This design was run with modified .lib files in place of the original ASAP7 PDK's. Gate delays, capacitances and power were changed (see the excerpt below), so these are not the results of the original ASAP7. The PDK's .lef, .gds and wire RC files are unchanged.

==> config.mk <==
export PLATFORM = asap7
export DESIGN_NAME = spi_ram_ctrl
export DESIGN_NICKNAME = d
export VERILOG_FILES = /design/src/rtl/spi_ram_ctrl.sv
export SDC_FILE = /design/constraint.sdc
export NUM_CORES = 2
export LEC_CHECK = 0
export ABC_CLOCK_PERIOD_IN_PS = 450
export BUFFER_PORTS_ARGS = -buffer_cell BUFx2_ASAP7_75t_R
export CELL_PAD_IN_SITES_DETAIL_PLACEMENT = 0
export CELL_PAD_IN_SITES_GLOBAL_PLACEMENT = 2
export CORE_UTILIZATION = 43
export CORNER = TC
export DETAILED_ROUTE_END_ITERATION = 7
export HOLD_SLACK_MARGIN = 10.0
export PLACE_DENSITY = 0.91
export SYNTH_ARGS = -nofsm -noshare
export SYNTH_HDL_FRONTEND = slang
export SYNTH_SLANG_ARGS = --single-unit
export TC_NLDM_LIB_FILES = /design/modified/asap7sc7p5t_AO_RVT_TT_nldm_211120.lib /design/modified/asap7sc7p5t_INVBUF_RVT_TT_nldm_220122.lib /design/modified/asap7sc7p5t_OA_RVT_TT_nldm_211120.lib /design/modified/asap7sc7p5t_SIMPLE_RVT_TT_nldm_211120.lib /design/modified/asap7sc7p5t_SEQ_RVT_TT_nldm_220123.lib
==> constraint.sdc <==
# times in ps, capacitances in fF
create_clock -name clk -period 450 [get_ports clk]
set_input_delay 0 -clock clk [delete_from_list [all_inputs] [get_ports clk]]
set_output_delay 0 -clock clk [all_outputs]
set_load 2 [all_outputs]
==> src/rtl/spi_ram_ctrl.sv <==
`default_nettype none
// ============================================================================
//  Module   : spi_ram_ctrl
//  Purpose  : Command-decoding RAM behind an SPI slave. Each rx_valid word
//             {cmd[1:0], payload} loads the write address, writes data,
//             loads the read address or launches a read whose result is
//             returned on dout/tx_valid.
//  Options  : SPI_RAM_AUTOINC_EN - post-increment wr_addr after WR_DATA and
//             rd_addr after RD_DATA (modulo 2**ADDR_SIZE).
//  Revision : 1.0 - initial release
// ============================================================================
module spi_ram_ctrl #(
  parameter int MEM_DEPTH = 256,
  parameter int ADDR_SIZE = 8
) (
  input  logic                 clk,
  input  logic                 rst_n,
  input  logic [ADDR_SIZE+1:0] din,
  input  logic                 rx_valid,
  output logic [ADDR_SIZE-1:0] dout,
  output logic                 tx_valid,
  output logic                 cmd_err
);

  localparam int                 c_IDX_W     = (MEM_DEPTH > 1) ? $clog2(MEM_DEPTH) : 1;
  localparam logic [ADDR_SIZE:0] c_DEPTH_EXT = (ADDR_SIZE+1)'(MEM_DEPTH);
  localparam logic [1:0]         c_WR_ADDR   = 2'b00;
  localparam logic [1:0]         c_WR_DATA   = 2'b01;
  localparam logic [1:0]         c_RD_ADDR   = 2'b10;
  localparam logic [1:0]         c_RD_DATA   = 2'b11;

  typedef enum logic [1:0] {
    RD_IDLE  = 2'd0,
    RD_ARMED = 2'd1,
    RD_TX    = 2'd2
  } rd_state_t;

  logic [ADDR_SIZE-1:0] mem [MEM_DEPTH];

  rd_state_t            rd_state_q;
  logic [ADDR_SIZE-1:0] wr_addr_q;
  logic [ADDR_SIZE-1:0] rd_addr_q;
  logic [ADDR_SIZE-1:0] dout_q;
  logic                 tx_valid_q;
  logic                 cmd_err_q;

  logic [1:0]           w_cmd;
  logic [ADDR_SIZE-1:0] w_payload;
  logic                 w_wr_in_range;
  logic                 w_rd_in_range;
  logic [ADDR_SIZE-1:0] w_wr_addr_d;
  logic [ADDR_SIZE-1:0] w_rd_addr_d;
  logic [ADDR_SIZE-1:0] w_rd_word;

  assign w_cmd     = din[ADDR_SIZE+1:ADDR_SIZE];
  assign w_payload = din[ADDR_SIZE-1:0];

  // Range checks only bite when the array is smaller than the address space
  assign w_wr_in_range = ({1'b0, wr_addr_q} < c_DEPTH_EXT);
  assign w_rd_in_range = ({1'b0, rd_addr_q} < c_DEPTH_EXT);
  assign w_rd_word     = w_rd_in_range ? mem[rd_addr_q[c_IDX_W-1:0]] : '0;

`ifdef SPI_RAM_AUTOINC_EN
  // Post-increment pointers; wraps naturally at 2**ADDR_SIZE
  assign w_wr_addr_d = wr_addr_q + {{(ADDR_SIZE-1){1'b0}}, 1'b1};
  assign w_rd_addr_d = rd_addr_q + {{(ADDR_SIZE-1){1'b0}}, 1'b1};
`else
  assign w_wr_addr_d = wr_addr_q;
  assign w_rd_addr_d = rd_addr_q;
`endif

  // Array write port: in-range WR_DATA only, contents survive reset
  always_ff @(posedge clk) begin
    if (rst_n && rx_valid && (w_cmd == c_WR_DATA) && w_wr_in_range) begin
      mem[wr_addr_q[c_IDX_W-1:0]] <= w_payload;
    end
  end

  // Command decode, address pointers, read FSM and registered outputs
  always_ff @(posedge clk) begin
    if (!rst_n) begin
      rd_state_q <= RD_IDLE;
      wr_addr_q  <= '0;
      rd_addr_q  <= '0;
      dout_q     <= '0;
      tx_valid_q <= 1'b0;
      cmd_err_q  <= 1'b0;
    end else if (rx_valid) begin
      // Any accepted word drops tx_valid unless it is itself a read
      tx_valid_q <= 1'b0;
      case (w_cmd)
        c_WR_ADDR: begin
          wr_addr_q <= w_payload;
          if (rd_state_q == RD_TX) rd_state_q <= RD_ARMED;
        end
        c_WR_DATA: begin
          if (!w_wr_in_range) cmd_err_q <= 1'b1;
          wr_addr_q <= w_wr_addr_d;
          if (rd_state_q == RD_TX) rd_state_q <= RD_ARMED;
        end
        c_RD_ADDR: begin
          rd_addr_q  <= w_payload;
          rd_state_q <= RD_ARMED;
        end
        default: begin
          tx_valid_q <= 1'b1;
          rd_addr_q  <= w_rd_addr_d;
          if (rd_state_q == RD_IDLE) begin
            // Read without a prior RD_ADDR: return zero and flag it
            dout_q    <= '0;
            cmd_err_q <= 1'b1;
          end else begin
            dout_q     <= w_rd_word;
            rd_state_q <= RD_TX;
            if (!w_rd_in_range) cmd_err_q <= 1'b1;
          end
        end
      endcase
    end
  end

  assign dout     = dout_q;
  assign tx_valid = tx_valid_q;
  assign cmd_err  = cmd_err_q;

endmodule
`default_nettype wire

==> asap7_excerpts/config.mk <==
# From asap7/config.mk (excerpt)
# A value set with ?= is a default, which the design's own settings replace.
export DONT_USE_CELLS          = *x1p*_ASAP7* *xp*_ASAP7*
export DONT_USE_CELLS          += SDF* ICG*
export MIN_ROUTING_LAYER       ?= M2
export MIN_CLK_ROUTING_LAYER   ?= M4
export MAX_ROUTING_LAYER       ?= M7
==> asap7_excerpts/tech.lef <==
# From asap7/lef/asap7_tech_1x_201209.lef (excerpt)
LAYER M2
  TYPE ROUTING ;
  DIRECTION HORIZONTAL ;
  WIDTH 0.018 ;
  PITCH 0.045 0.036 ;
END M2
LAYER M3
  TYPE ROUTING ;
  DIRECTION VERTICAL ;
  PITCH 0.036 ;
  WIDTH 0.018 ;
END M3
LAYER M4
  TYPE ROUTING ;
  DIRECTION HORIZONTAL ;
  PITCH 0.048 ;
  WIDTH 0.024 ;
END M4
LAYER M5
  TYPE ROUTING ;
  DIRECTION VERTICAL ;
  PITCH 0.048 ;
  WIDTH 0.024 ;
END M5
LAYER M6
  TYPE ROUTING ;
  DIRECTION HORIZONTAL ;
  PITCH 0.064 ;
  WIDTH 0.032 ;
END M6
LAYER M7
  TYPE ROUTING ;
  DIRECTION VERTICAL ;
  PITCH 0.064 ;
  WIDTH 0.032 ;
  TYPE ROUTING ;
  DIRECTION VERTICAL ;
END M7
# From asap7/lef/asap7sc7p5t_28_R_1x_220121a.lef (excerpt)
SITE asap7sc7p5t
  CLASS CORE ;
  SIZE 0.054 BY 0.270 ;
END asap7sc7p5t
==> asap7_excerpts/setRC.tcl <==
# From asap7/setRC.tcl (excerpt)
# Resistance in kohm and capacitance in fF, per um of wire. Final timing uses extracted values instead.
set_layer_rc -layer M2 -resistance 4.62311E-02 -capacitance 1.84542E-01
set_layer_rc -layer M3 -resistance 3.63251E-02 -capacitance 1.53955E-01
set_layer_rc -layer M4 -resistance 2.03083E-02 -capacitance 1.89434E-01
set_layer_rc -layer M5 -resistance 1.93005E-02 -capacitance 1.71593E-01
set_layer_rc -layer M6 -resistance 1.18619E-02 -capacitance 1.76146E-01
set_layer_rc -layer M7 -resistance 1.25311E-02 -capacitance 1.47030E-01
set_wire_rc -signal -resistance 3.23151E-02 -capacitance 1.73323E-01
set_wire_rc -clock -resistance 5.13971E-02 -capacitance 1.44549E-01
==> asap7_excerpts/modified/cells.lib <==
/* Modified .lib (not the original ASAP7 values) */
/* An excerpt, not the whole library; the values are the modified ones that the flow read. It holds,
   for a selection of cell families, the type with the most instances after synthesis. It also
   covers part of the worst setup path after synthesis. Some of that path's arcs have their delay
   table, with only the index points near the path's slews and loads. Where several tables fit an
   arc's edges, the slowest sets its delay; tables that set no delay on this path are left out.
   Further tables are examples, with their first few index points only. Units and nominal
   conditions, the same in each file, are given once. Other cells, attributes and tables are
   omitted. */
/* /design/modified/asap7sc7p5t_AO_RVT_TT_nldm_211120.lib (modified) */
library (asap7sc7p5t_AO_RVT_TT_nldm_211120) {
  delay_model : table_lookup;
  capacitive_load_unit (1,ff);
  leakage_power_unit : "1pW";
  time_unit : "1ps";
  voltage_unit : "1V";
  nom_voltage : 0.7;
  lu_table_template (delay_template_7x7_x1) {
    variable_1 : input_net_transition;
    variable_2 : total_output_net_capacitance;
  }
  cell (AO21x1_ASAP7_75t_R) {
    area : 0.08748;
    leakage_power () {
      value : 93.4264;
    }
    pin (Y) {
      direction : output;
      function : "(A1 * A2) + (B)";
      timing () {
        related_pin : "A2";
        timing_sense : positive_unate;
        timing_type : combinational;
        cell_fall (delay_template_7x7_x1) {
          index_1 ("10, 20, 40");
          index_2 ("0.72, 1.44, 2.88");
          values ( \
            "13.8182, 15.8719, 19.3576", \
            "15.8702, 17.9183, 21.4662", \
            "19.2277, 21.3637, 25.0351" \
          );
        }
      }
    }
    pin (A1) {
      direction : input;
      capacitance : 0.461501;
      rise_capacitance : 0.461501;
      fall_capacitance : 0.454408;
    }
    pin (A2) {
      direction : input;
      capacitance : 0.473117;
      rise_capacitance : 0.473117;
      fall_capacitance : 0.472776;
    }
    pin (B) {
      direction : input;
      capacitance : 0.473712;
      rise_capacitance : 0.468543;
      fall_capacitance : 0.473712;
    }
  }
}
/* /design/modified/asap7sc7p5t_INVBUF_RVT_TT_nldm_220122.lib (modified) */
library (asap7sc7p5t_INVBUF_RVT_TT_nldm_211120) {
  lu_table_template (delay_template_7x7_x1) {
    variable_1 : input_net_transition;
    variable_2 : total_output_net_capacitance;
  }
  cell (BUFx2_ASAP7_75t_R) {
    area : 0.0729;
    leakage_power () {
      value : 50.4776;
    }
    pin (Y) {
      direction : output;
      function : "A";
      timing () {
        related_pin : "A";
        timing_sense : positive_unate;
        timing_type : combinational;
        cell_fall (delay_template_7x7_x1) {
          index_1 ("10, 20, 40");
          index_2 ("1.44, 2.88, 5.76");
          values ( \
            "14.5111, 16.7218, 20.5114", \
            "17.1607, 19.3098, 23.0512", \
            "21.7953, 24.0636, 27.8681" \
          );
        }
      }
    }
    pin (A) {
      direction : input;
      capacitance : 0.491537;
      rise_capacitance : 0.491537;
      fall_capacitance : 0.491492;
    }
  }
  cell (INVx1_ASAP7_75t_R) {
    area : 0.04374;
    leakage_power () {
      value : 25.0678;
    }
    pin (Y) {
      direction : output;
      function : "!A";
    }
    pin (A) {
      direction : input;
      capacitance : 0.483544;
      rise_capacitance : 0.483544;
      fall_capacitance : 0.483325;
    }
  }
  cell (INVx2_ASAP7_75t_R) {
    area : 0.05832;
    pin (Y) {
      direction : output;
      function : "!A";
      timing () {
        related_pin : "A";
        timing_sense : negative_unate;
        timing_type : combinational;
        cell_fall (delay_template_7x7_x1) {
          index_1 ("20, 40");
          index_2 ("5.76, 11.52");
          values ( \
            "12.6747, 19.2004", \
            "16.962, 24.3342" \
          );
        }
      }
    }
    pin (A) {
      direction : input;
      capacitance : 0.930392;
      rise_capacitance : 0.930392;
      fall_capacitance : 0.929456;
    }
  }
}
/* /design/modified/asap7sc7p5t_OA_RVT_TT_nldm_211120.lib (modified) */
library (asap7sc7p5t_OA_RVT_TT_nldm_211120) {
  lu_table_template (delay_template_7x7_x1) {
    variable_1 : input_net_transition;
    variable_2 : total_output_net_capacitance;
  }
  power_lut_template (power_template_7x7_x1) {
    variable_1 : input_transition_time;
    variable_2 : total_output_net_capacitance;
  }
  cell (OA211x2_ASAP7_75t_R) {
    area : 0.11664;
    pin (Y) {
      direction : output;
      function : "(A1 * B * C) + (A2 * B * C)";
      timing () {
        related_pin : "C";
        timing_sense : positive_unate;
        timing_type : combinational;
        when : "(A1 * A2 * B)";
        cell_fall (delay_template_7x7_x1) {
          index_1 ("10, 20");
          index_2 ("1.44, 2.88");
          values ( \
            "39.4209, 43.5809", \
            "42.9461, 47.1017" \
          );
        }
      }
    }
    pin (A1) {
      direction : input;
      capacitance : 0.409997;
      rise_capacitance : 0.405823;
      fall_capacitance : 0.409997;
    }
    pin (A2) {
      direction : input;
      capacitance : 0.434203;
      rise_capacitance : 0.433987;
      fall_capacitance : 0.434203;
    }
    pin (B) {
      direction : input;
      capacitance : 0.330802;
      rise_capacitance : 0.330802;
      fall_capacitance : 0.325541;
    }
    pin (C) {
      direction : input;
      capacitance : 0.339741;
      rise_capacitance : 0.339741;
      fall_capacitance : 0.332519;
    }
  }
  cell (OA21x2_ASAP7_75t_R) {
    area : 0.10206;
    leakage_power () {
      value : 129.81;
    }
    pin (Y) {
      direction : output;
      function : "(A1 * B) + (A2 * B)";
      internal_power () {
        related_pin : "B";
        when : "(!A1 * A2)";
        rise_power (power_template_7x7_x1) {
          index_1 ("5, 10, 20");
          index_2 ("1.44, 2.88");
          values ( \
            "0.161334, 0.16913", \
            "0.157895, 0.165456", \
            "0.154008, 0.157508" \
          );
        }
      }
    }
    pin (A1) {
      direction : input;
      capacitance : 0.465935;
      rise_capacitance : 0.459602;
      fall_capacitance : 0.465935;
    }
    pin (A2) {
      direction : input;
      capacitance : 0.491308;
      rise_capacitance : 0.490496;
      fall_capacitance : 0.491308;
    }
    pin (B) {
      direction : input;
      capacitance : 0.481029;
      rise_capacitance : 0.481029;
      fall_capacitance : 0.474693;
    }
  }
}
/* /design/modified/asap7sc7p5t_SIMPLE_RVT_TT_nldm_211120.lib (modified) */
library (asap7sc7p5t_SIMPLE_RVT_TT_nldm_211120) {
  lu_table_template (delay_template_7x7_x1) {
    variable_1 : input_net_transition;
    variable_2 : total_output_net_capacitance;
  }
  power_lut_template (power_template_7x7_x1) {
    variable_1 : input_transition_time;
    variable_2 : total_output_net_capacitance;
  }
  cell (AND2x2_ASAP7_75t_R) {
    area : 0.08748;
    leakage_power () {
      value : 89.8716;
    }
    pin (Y) {
      direction : output;
      function : "(A * B)";
      timing () {
        related_pin : "B";
        timing_sense : positive_unate;
        timing_type : combinational;
        cell_fall (delay_template_7x7_x1) {
          index_1 ("10, 20, 40");
          index_2 ("1.44, 2.88");
          values ( \
            "21.3188, 24.5238", \
            "25.1037, 28.2878", \
            "31.7576, 35.0522" \
          );
        }
      }
    }
    pin (A) {
      direction : input;
      capacitance : 0.410827;
      rise_capacitance : 0.410827;
      fall_capacitance : 0.399588;
    }
    pin (B) {
      direction : input;
      capacitance : 0.447374;
      rise_capacitance : 0.447121;
      fall_capacitance : 0.447374;
    }
  }
  cell (NAND2x1_ASAP7_75t_R) {
    area : 0.08748;
    leakage_power () {
      value : 40.1436;
    }
    pin (Y) {
      direction : output;
      function : "(!A) + (!B)";
      timing () {
        related_pin : "A";
        timing_sense : negative_unate;
        timing_type : combinational;
        cell_rise (delay_template_7x7_x1) {
          index_1 ("5, 10, 20");
          index_2 ("0.72, 1.44");
          values ( \
            "12.0374, 15.4759", \
            "14.0273, 17.5786", \
            "18.2708, 21.7552" \
          );
        }
      }
      internal_power () {
        related_pin : "B";
        rise_power (power_template_7x7_x1) {
          index_1 ("5, 10, 20");
          index_2 ("0.72, 1.44");
          values ( \
            "0.186139, 0.193544", \
            "0.178816, 0.184618", \
            "0.171572, 0.175986" \
          );
        }
      }
    }
    pin (A) {
      direction : input;
      capacitance : 1.03969;
      rise_capacitance : 1.03969;
      fall_capacitance : 1.00167;
    }
    pin (B) {
      direction : input;
      capacitance : 1.03985;
      rise_capacitance : 1.03829;
      fall_capacitance : 1.03985;
    }
  }
  cell (NOR2x1_ASAP7_75t_R) {
    area : 0.08748;
    leakage_power () {
      value : 32.8251;
    }
    pin (Y) {
      direction : output;
      function : "(!A * !B)";
      timing () {
        related_pin : "A";
        timing_sense : negative_unate;
        timing_type : combinational;
        cell_rise (delay_template_7x7_x1) {
          index_1 ("5, 10, 20");
          index_2 ("0.72, 1.44, 2.88");
          values ( \
            "9.21118, 11.9957, 17.4812", \
            "10.7035, 13.51, 19.024", \
            "13.0728, 16.1957, 21.7393" \
          );
        }
      }
    }
    pin (A) {
      direction : input;
      capacitance : 0.911238;
      rise_capacitance : 0.877006;
      fall_capacitance : 0.911238;
    }
    pin (B) {
      direction : input;
      capacitance : 0.925634;
      rise_capacitance : 0.925634;
      fall_capacitance : 0.923386;
    }
  }
  cell (OR2x2_ASAP7_75t_R) {
    area : 0.08748;
    leakage_power () {
      value : 79.5986;
    }
    pin (Y) {
      direction : output;
      function : "(A) + (B)";
    }
    pin (A) {
      direction : input;
      capacitance : 0.430709;
      rise_capacitance : 0.421139;
      fall_capacitance : 0.430709;
    }
    pin (B) {
      direction : input;
      capacitance : 0.442649;
      rise_capacitance : 0.442649;
      fall_capacitance : 0.441625;
    }
  }
  cell (OR4x1_ASAP7_75t_R) {
    area : 0.10206;
    pin (Y) {
      direction : output;
      function : "(A) + (B) + (C) + (D)";
      timing () {
        related_pin : "D";
        timing_sense : positive_unate;
        timing_type : combinational;
        cell_fall (delay_template_7x7_x1) {
          index_1 ("5, 10, 20, 40");
          index_2 ("0.72, 1.44, 2.88");
          values ( \
            "34.8403, 38.7076, 44.9765", \
            "35.8004, 39.6557, 45.9237", \
            "37.5715, 41.4467, 47.714", \
            "40.8131, 44.677, 50.9126" \
          );
        }
      }
    }
    pin (A) {
      direction : input;
      capacitance : 0.506749;
      rise_capacitance : 0.506749;
      fall_capacitance : 0.503623;
    }
    pin (B) {
      direction : input;
      capacitance : 0.469077;
      rise_capacitance : 0.459913;
      fall_capacitance : 0.469077;
    }
    pin (C) {
      direction : input;
      capacitance : 0.46561;
      rise_capacitance : 0.456475;
      fall_capacitance : 0.46561;
    }
    pin (D) {
      direction : input;
      capacitance : 0.482147;
      rise_capacitance : 0.471573;
      fall_capacitance : 0.482147;
    }
  }
}
/* /design/modified/asap7sc7p5t_SEQ_RVT_TT_nldm_220123.lib (modified) */
library (asap7sc7p5t_SEQ_RVT_TT_nldm_220123) {
  lu_table_template (delay_template_7x7) {
    variable_1 : input_net_transition;
    variable_2 : total_output_net_capacitance;
  }
  power_lut_template (passive_power_template_7x1) {
    variable_1 : input_transition_time;
  }
  cell (DFFHQNx1_ASAP7_75t_R) {
    area : 0.2916;
    leakage_power () {
      value : 153.924;
    }
    pin (QN) {
      direction : output;
      function : "IQN";
      timing () {
        related_pin : "CLK";
        timing_sense : non_unate;
        timing_type : rising_edge;
        cell_rise (delay_template_7x7) {
          index_1 ("5, 10, 20");
          index_2 ("1.44, 2.88, 5.76");
          values ( \
            "62.1102, 71.6339, 87.603", \
            "64.1876, 73.7134, 89.6803", \
            "68.0993, 77.6239, 93.5922" \
          );
        }
      }
    }
    pin (CLK) {
      direction : input;
      capacitance : 0.493725;
      rise_capacitance : 0.493446;
      fall_capacitance : 0.493725;
      internal_power () {
        when : "(!D * !QN)";
        fall_power (passive_power_template_7x1) {
          index_1 ("5, 10");
          values ( \
            "0.390209, 0.387875" \
          );
        }
      }
    }
    pin (D) {
      direction : input;
      capacitance : 0.581175;
      rise_capacitance : 0.581175;
      fall_capacitance : 0.577934;
    }
    ff (IQN,IQNN) {
      clocked_on : "CLK";
      next_state : "!D";
    }
  }
}
The following results are with the modified .lib, not the original.
### Use of the excerpt's cells after synthesis

Cells by type:

| library cell | number | total area (um2) |
|---|---|---|
| DFFHQNx1 | 2084 | 607.694 |
| NAND2x1 | 1669 | 146.004 |
| AO21x1 | 1299 | 113.637 |
| OA21x2 | 1262 | 128.800 |
| BUFx2 | 1035 | 75.452 |
| NOR2x1 | 862 | 75.408 |
| OA211x2 | 641 | 74.766 |
| INVx1 | 505 | 22.089 |
| AND2x2 | 354 | 30.968 |
| OR2x2 | 332 | 29.043 |
| OR4x1 | 77 | 7.859 |
| INVx2 | 3 | 0.175 |
| other types (25) | 861 | 111.318 |
| total | 10984 | 1423.212 |

### Cell delays on the worst setup path before layout

No wires, ideal clock.

| start of the path | value |
|---|---|
| path kind | reg-to-reg |
| clock arrival at the launching flip-flop | 0.0 ps |

Arc by arc:

| library cell | arc | transitions | input transition (ps) | fanout | load capacitance (fF) | arc delay (ps) | output arrival (ps) |
|---|---|---|---|---|---|---|---|
| DFFHQNx1 | CLK to QN | rise to rise | 0.0 | 3 | 1.96 | 63.4 | 63.4 |
| INVx2 | A to Y | rise to fall | 35.1 | 9 | 6.80 | 17.2 | 80.7 |
| AND2x2 | B to Y | fall to fall | 20.6 | 4 | 1.80 | 26.1 | 106.8 |
| BUFx2 | A to Y | fall to fall | 11.5 | 10 | 3.59 | 18.0 | 124.8 |
| OA211x2 | B to Y | fall to fall | 12.0 | 1 | 0.48 | 35.5 | 160.3 |
| OR4x1 | D to Y | fall to fall | 12.5 | 1 | 0.33 | 34.2 | 194.5 |
| OA211x2 | C to Y | fall to fall | 10.7 | 1 | 0.41 | 36.7 | 231.2 |
| OA33x2 | A2 to Y | fall to fall | 12.3 | 1 | 0.47 | 39.9 | 271.1 |
| AO21x1 | A2 to Y | fall to fall | 13.7 | 1 | 0.43 | 13.8 | 284.9 |
| OA211x2 | A2 to Y | fall to fall | 5.5 | 1 | 0.49 | 29.7 | 314.5 |
| BUFx2 | A to Y | fall to fall | 12.6 | 1 | 0.58 | 13.9 | 328.4 |

| at the end point | value |
|---|---|
| arrival | 328.4 ps |
| data required time | 444.3 ps |
| slack | 115.9 ps |

The following results are with the modified .lib, not the original.
==> insert_results.sql <==
INSERT INTO impl_metrics (metric_group, metric, value, unit) VALUES
('power_and_ir_drop', 'worst_ir_drop_vdd', '4920', 'uV'),
('critical_path', 'critical_path_peak_fanout', '72', ''),
('critical_path', 'cp-start-kind', 'register', ''),
('sta', 'finalCriticalPeriod', '446', 'ps'),
('global_routing', 'first_global_vias', '83989', ''),
('clock_network', 'cts_tree', 'done', ''),
('placed_design', 'place.gp.congestion', '0.596', ''),
('finish', 'layout.core_utilization', '0.449', ''),
('hold_path', 'hp-class', 'in2reg', ''),
('die', 'num_rows', '212', ''),
('power_and_ir_drop', 'pwr_density_cell', '5970', 'nW/um2'),
('sta', 'final.period_utilization', '0.991', ''),
('global_routing', 'grt_first_pass_wirelength', '54400', 'um'),
('route', 'ant_nets', '0', ''),
('critical_path', 'setup.worst_path.end_class', 'register', ''),
('yosys', 'yosys_warnings', '1', ''),
('yosys', 'mapped_area', '1420', 'um2'),
('finish', 'syn2layout_area_growth', '3.65', '%'),
('finish', 'fillerInstances', '15172', ''),
('die', 'die_w', '59.5', 'um'),
('sta', 'setup_total_negative_slack', '0', 'ps'),
('finish', 'finalNonFillerCells', '11265', ''),
('clock_network', 'clock_transition_time_at_the_flip_flop_clock_pins_of_the_worst_setup_and_hold_paths', '12', 'ps'),
('finish', 'num_antenna_cells', '0', ''),
('route', 'drtIter0Drc', '2533', ''),
('sta', 'fmaxAchievable', '2240', 'MHz'),
('sta', 'hold_viol', '0', ''),
('die', 'initial_core_util', '0.433', ''),
('route', 'final_routed_wirelength', '38300', 'um'),
('clock_network', 'clock_sinks', '2084', ''),
('die', 'die_area', '3540', 'um2'),
('die', 'io_pins', '23', ''),
('critical_path', 'cell_by_cell_listing_of_the_critical_path', 'BUFx3 > BUFx6f > OA211x2 > OA21x2 > OR4x1 > AO32x1 > OA211x2 > AO221x1 > OA211x2', ''),
('power_and_ir_drop', 'overall_power_of_the_completed_layout', '8.81', 'mW'),
('yosys', 'synth_seq_cells', '2084', ''),
('outcome', 'run_status', 'finished, final reports clean', ''),
('finish', 'layout.nets', '10542', ''),
('route', 'route.detailed.wl_per_inst', '3.40', 'um'),
('finish', 'layout.cells.most_common_list', 'DFFHQNx1 (2079), NAND2x1 (1669), AO21x1 (1299)', ''),
('die', 'core-area', '3290', 'um2'),
('yosys', 'synthesis.nets', '10997', ''),
('finish', 'drive_above_1_share', '0.329', ''),
('finish', 'layout_commonest_cell', 'DFFHQNx1', ''),
('placed_design', 'placed_cells', '10968', ''),
('clock_network', 'htree_num_levels', '3', ''),
('yosys', 'post_synth_num_cell_types', '37', ''),
('yosys', 'post-synth-top-area-cell', 'DFFHQNx1', ''),
('route', 'drt_drc_violations_left', '0', ''),
('placed_design', 'port_buffers', '22', ''),
('sta', 'slew-limit-headroom', '0.159', ''),
('sta', 'max_slew.worst_pin.slew', '269', 'ps'),
('sta', 'final_critical_path_setup_slack', '4.16', 'ps'),
('yosys', 'synth_top_area_frac', '0.427', ''),
('clock_network', 'cts_buffers', '123', ''),
('placed_design', 'post_dp_cell_area', '1400', 'um2'),
('power_and_ir_drop', 'power_leakage', '938', 'nW'),
('clock_network', 'clockBufferDepth', '4', ''),
('critical_path', 'worstPathArrival', '526', 'ps'),
('sta', 'rsz_0062_raised_after_global_routing', 'false', ''),
('hold_path', 'hold-path-cell-count', '6', ''),
('clock_network', 'ctsRootBufferMaster', 'BUFx16f', ''),
('route', 'vias', '99553', ''),
('critical_path', 'worst_path_max_delay_cell', 'DFFHQNx3', ''),
('clock_network', 'worst_skew_pair.late_latency', '95', 'ps'),
('yosys', 'synth_async_sr_flop_share', '0', ''),
('critical_path', 'crit_path_frequent_cell', 'OA211x2', ''),
('critical_path', 'worstPathRequired', '530', 'ps'),
('clock_network', 'cts.repair.resized', '0', ''),
('sta', 'slew_viol_final', '0', ''),
('critical_path', 'largest_incremental_delay_on_the_critical_path', '88', 'ps'),
('global_routing', 'grt_usage', '0.124', '');
==> cell usage after synthesis, types with 71 or more instances <==
master	instances
AND2x2	354
AND3x1	85
AO21x1	1299
AOI211x1	174
BUFx2	1035
DFFHQNx1	2084
INVx1	505
NAND2x1	1669
NOR2x1	862
OA211x2	641
OA21x2	1262
OA33x2	71
OAI21x1	138
OR2x2	332
OR3x1	100
OR4x1	77
==> state kept, by name, indices dropped and copies added (netlist names), named ones only <==
name,count
cmd_err,1
dout,8
mem,2048
rd_addr_q,8
rd_state_q,2
tx_valid,1
w_wr_addr_d,8
==> layer usage <==
layer	vias to the layer above	global-route usage	wire, um
M2	56275	0.302	14300
M7	-	0	0
M6	2	0.00107	55
M1	36004	-	-
M3	6755	0.249	18100
M4	495	0.0369	5040
M5	22	0.0178	799
==> power by group <==
part           leakage (nW)  internal [mW]  switching, mW
clock network          36.8           1.90           2.06
logic                   603          0.377          0.556
registers               299           3.85         0.0637
==> kinds of logic after synthesis <==
logic type             synth area share
DFF                               0.427
and+or+nand+nor                   0.216
AOI/OAI and AO/OA                 0.283
buffers and inverters            0.0742
==> cell type report <==
| cell class | count | area (um2) | area share |
|---|---|---|---|
| Multi-Input combinational cell | 7278 | 710 | 0.481 |
| Sequential cell | 2084 | 608 | 0.412 |
| Clock buffer | 139 | 55.1 | 0.0373 |
| Timing Repair Buffer | 534 | 51.6 | 0.0350 |
| Inverter | 508 | 22.4 | 0.0152 |
| Tap cell | 638 | 18.6 | 0.0126 |
| Clock inverter | 84 | 9.81 | 0.00665 |
==> worst max-delay path, delay by kind of cell (launching register included) <==
family	cells	cell delay, ps
AOI/OAI and AO/OA	6	201
DFF	1	88
buffers and inverters	2	45
and+or+nand+nor	1	42
==> what timing repair did <==
item                                     CTS  global route
setup buffers                              0             2
hold buffers                              72             0
hold endpoints to repair                1256             0
endpoints found under the setup margin     0             2
==> path summary, 6_finish.rpt <==
check                                             to                 start  slack [ps]
worst min-delay path            mem[15][1]$_DFFE_PP_                din[1]          25
worst max register to register  dout[7]$_SDFFE_PN0P_              register           4
worst max-delay path            dout[7]$_SDFFE_PN0P_              register           4
worst min register to register  mem[36][5]$_DFFE_PP_  mem[36][5]$_DFFE_PP_          61
Note: power is estimated with default switching activity, not from simulation.
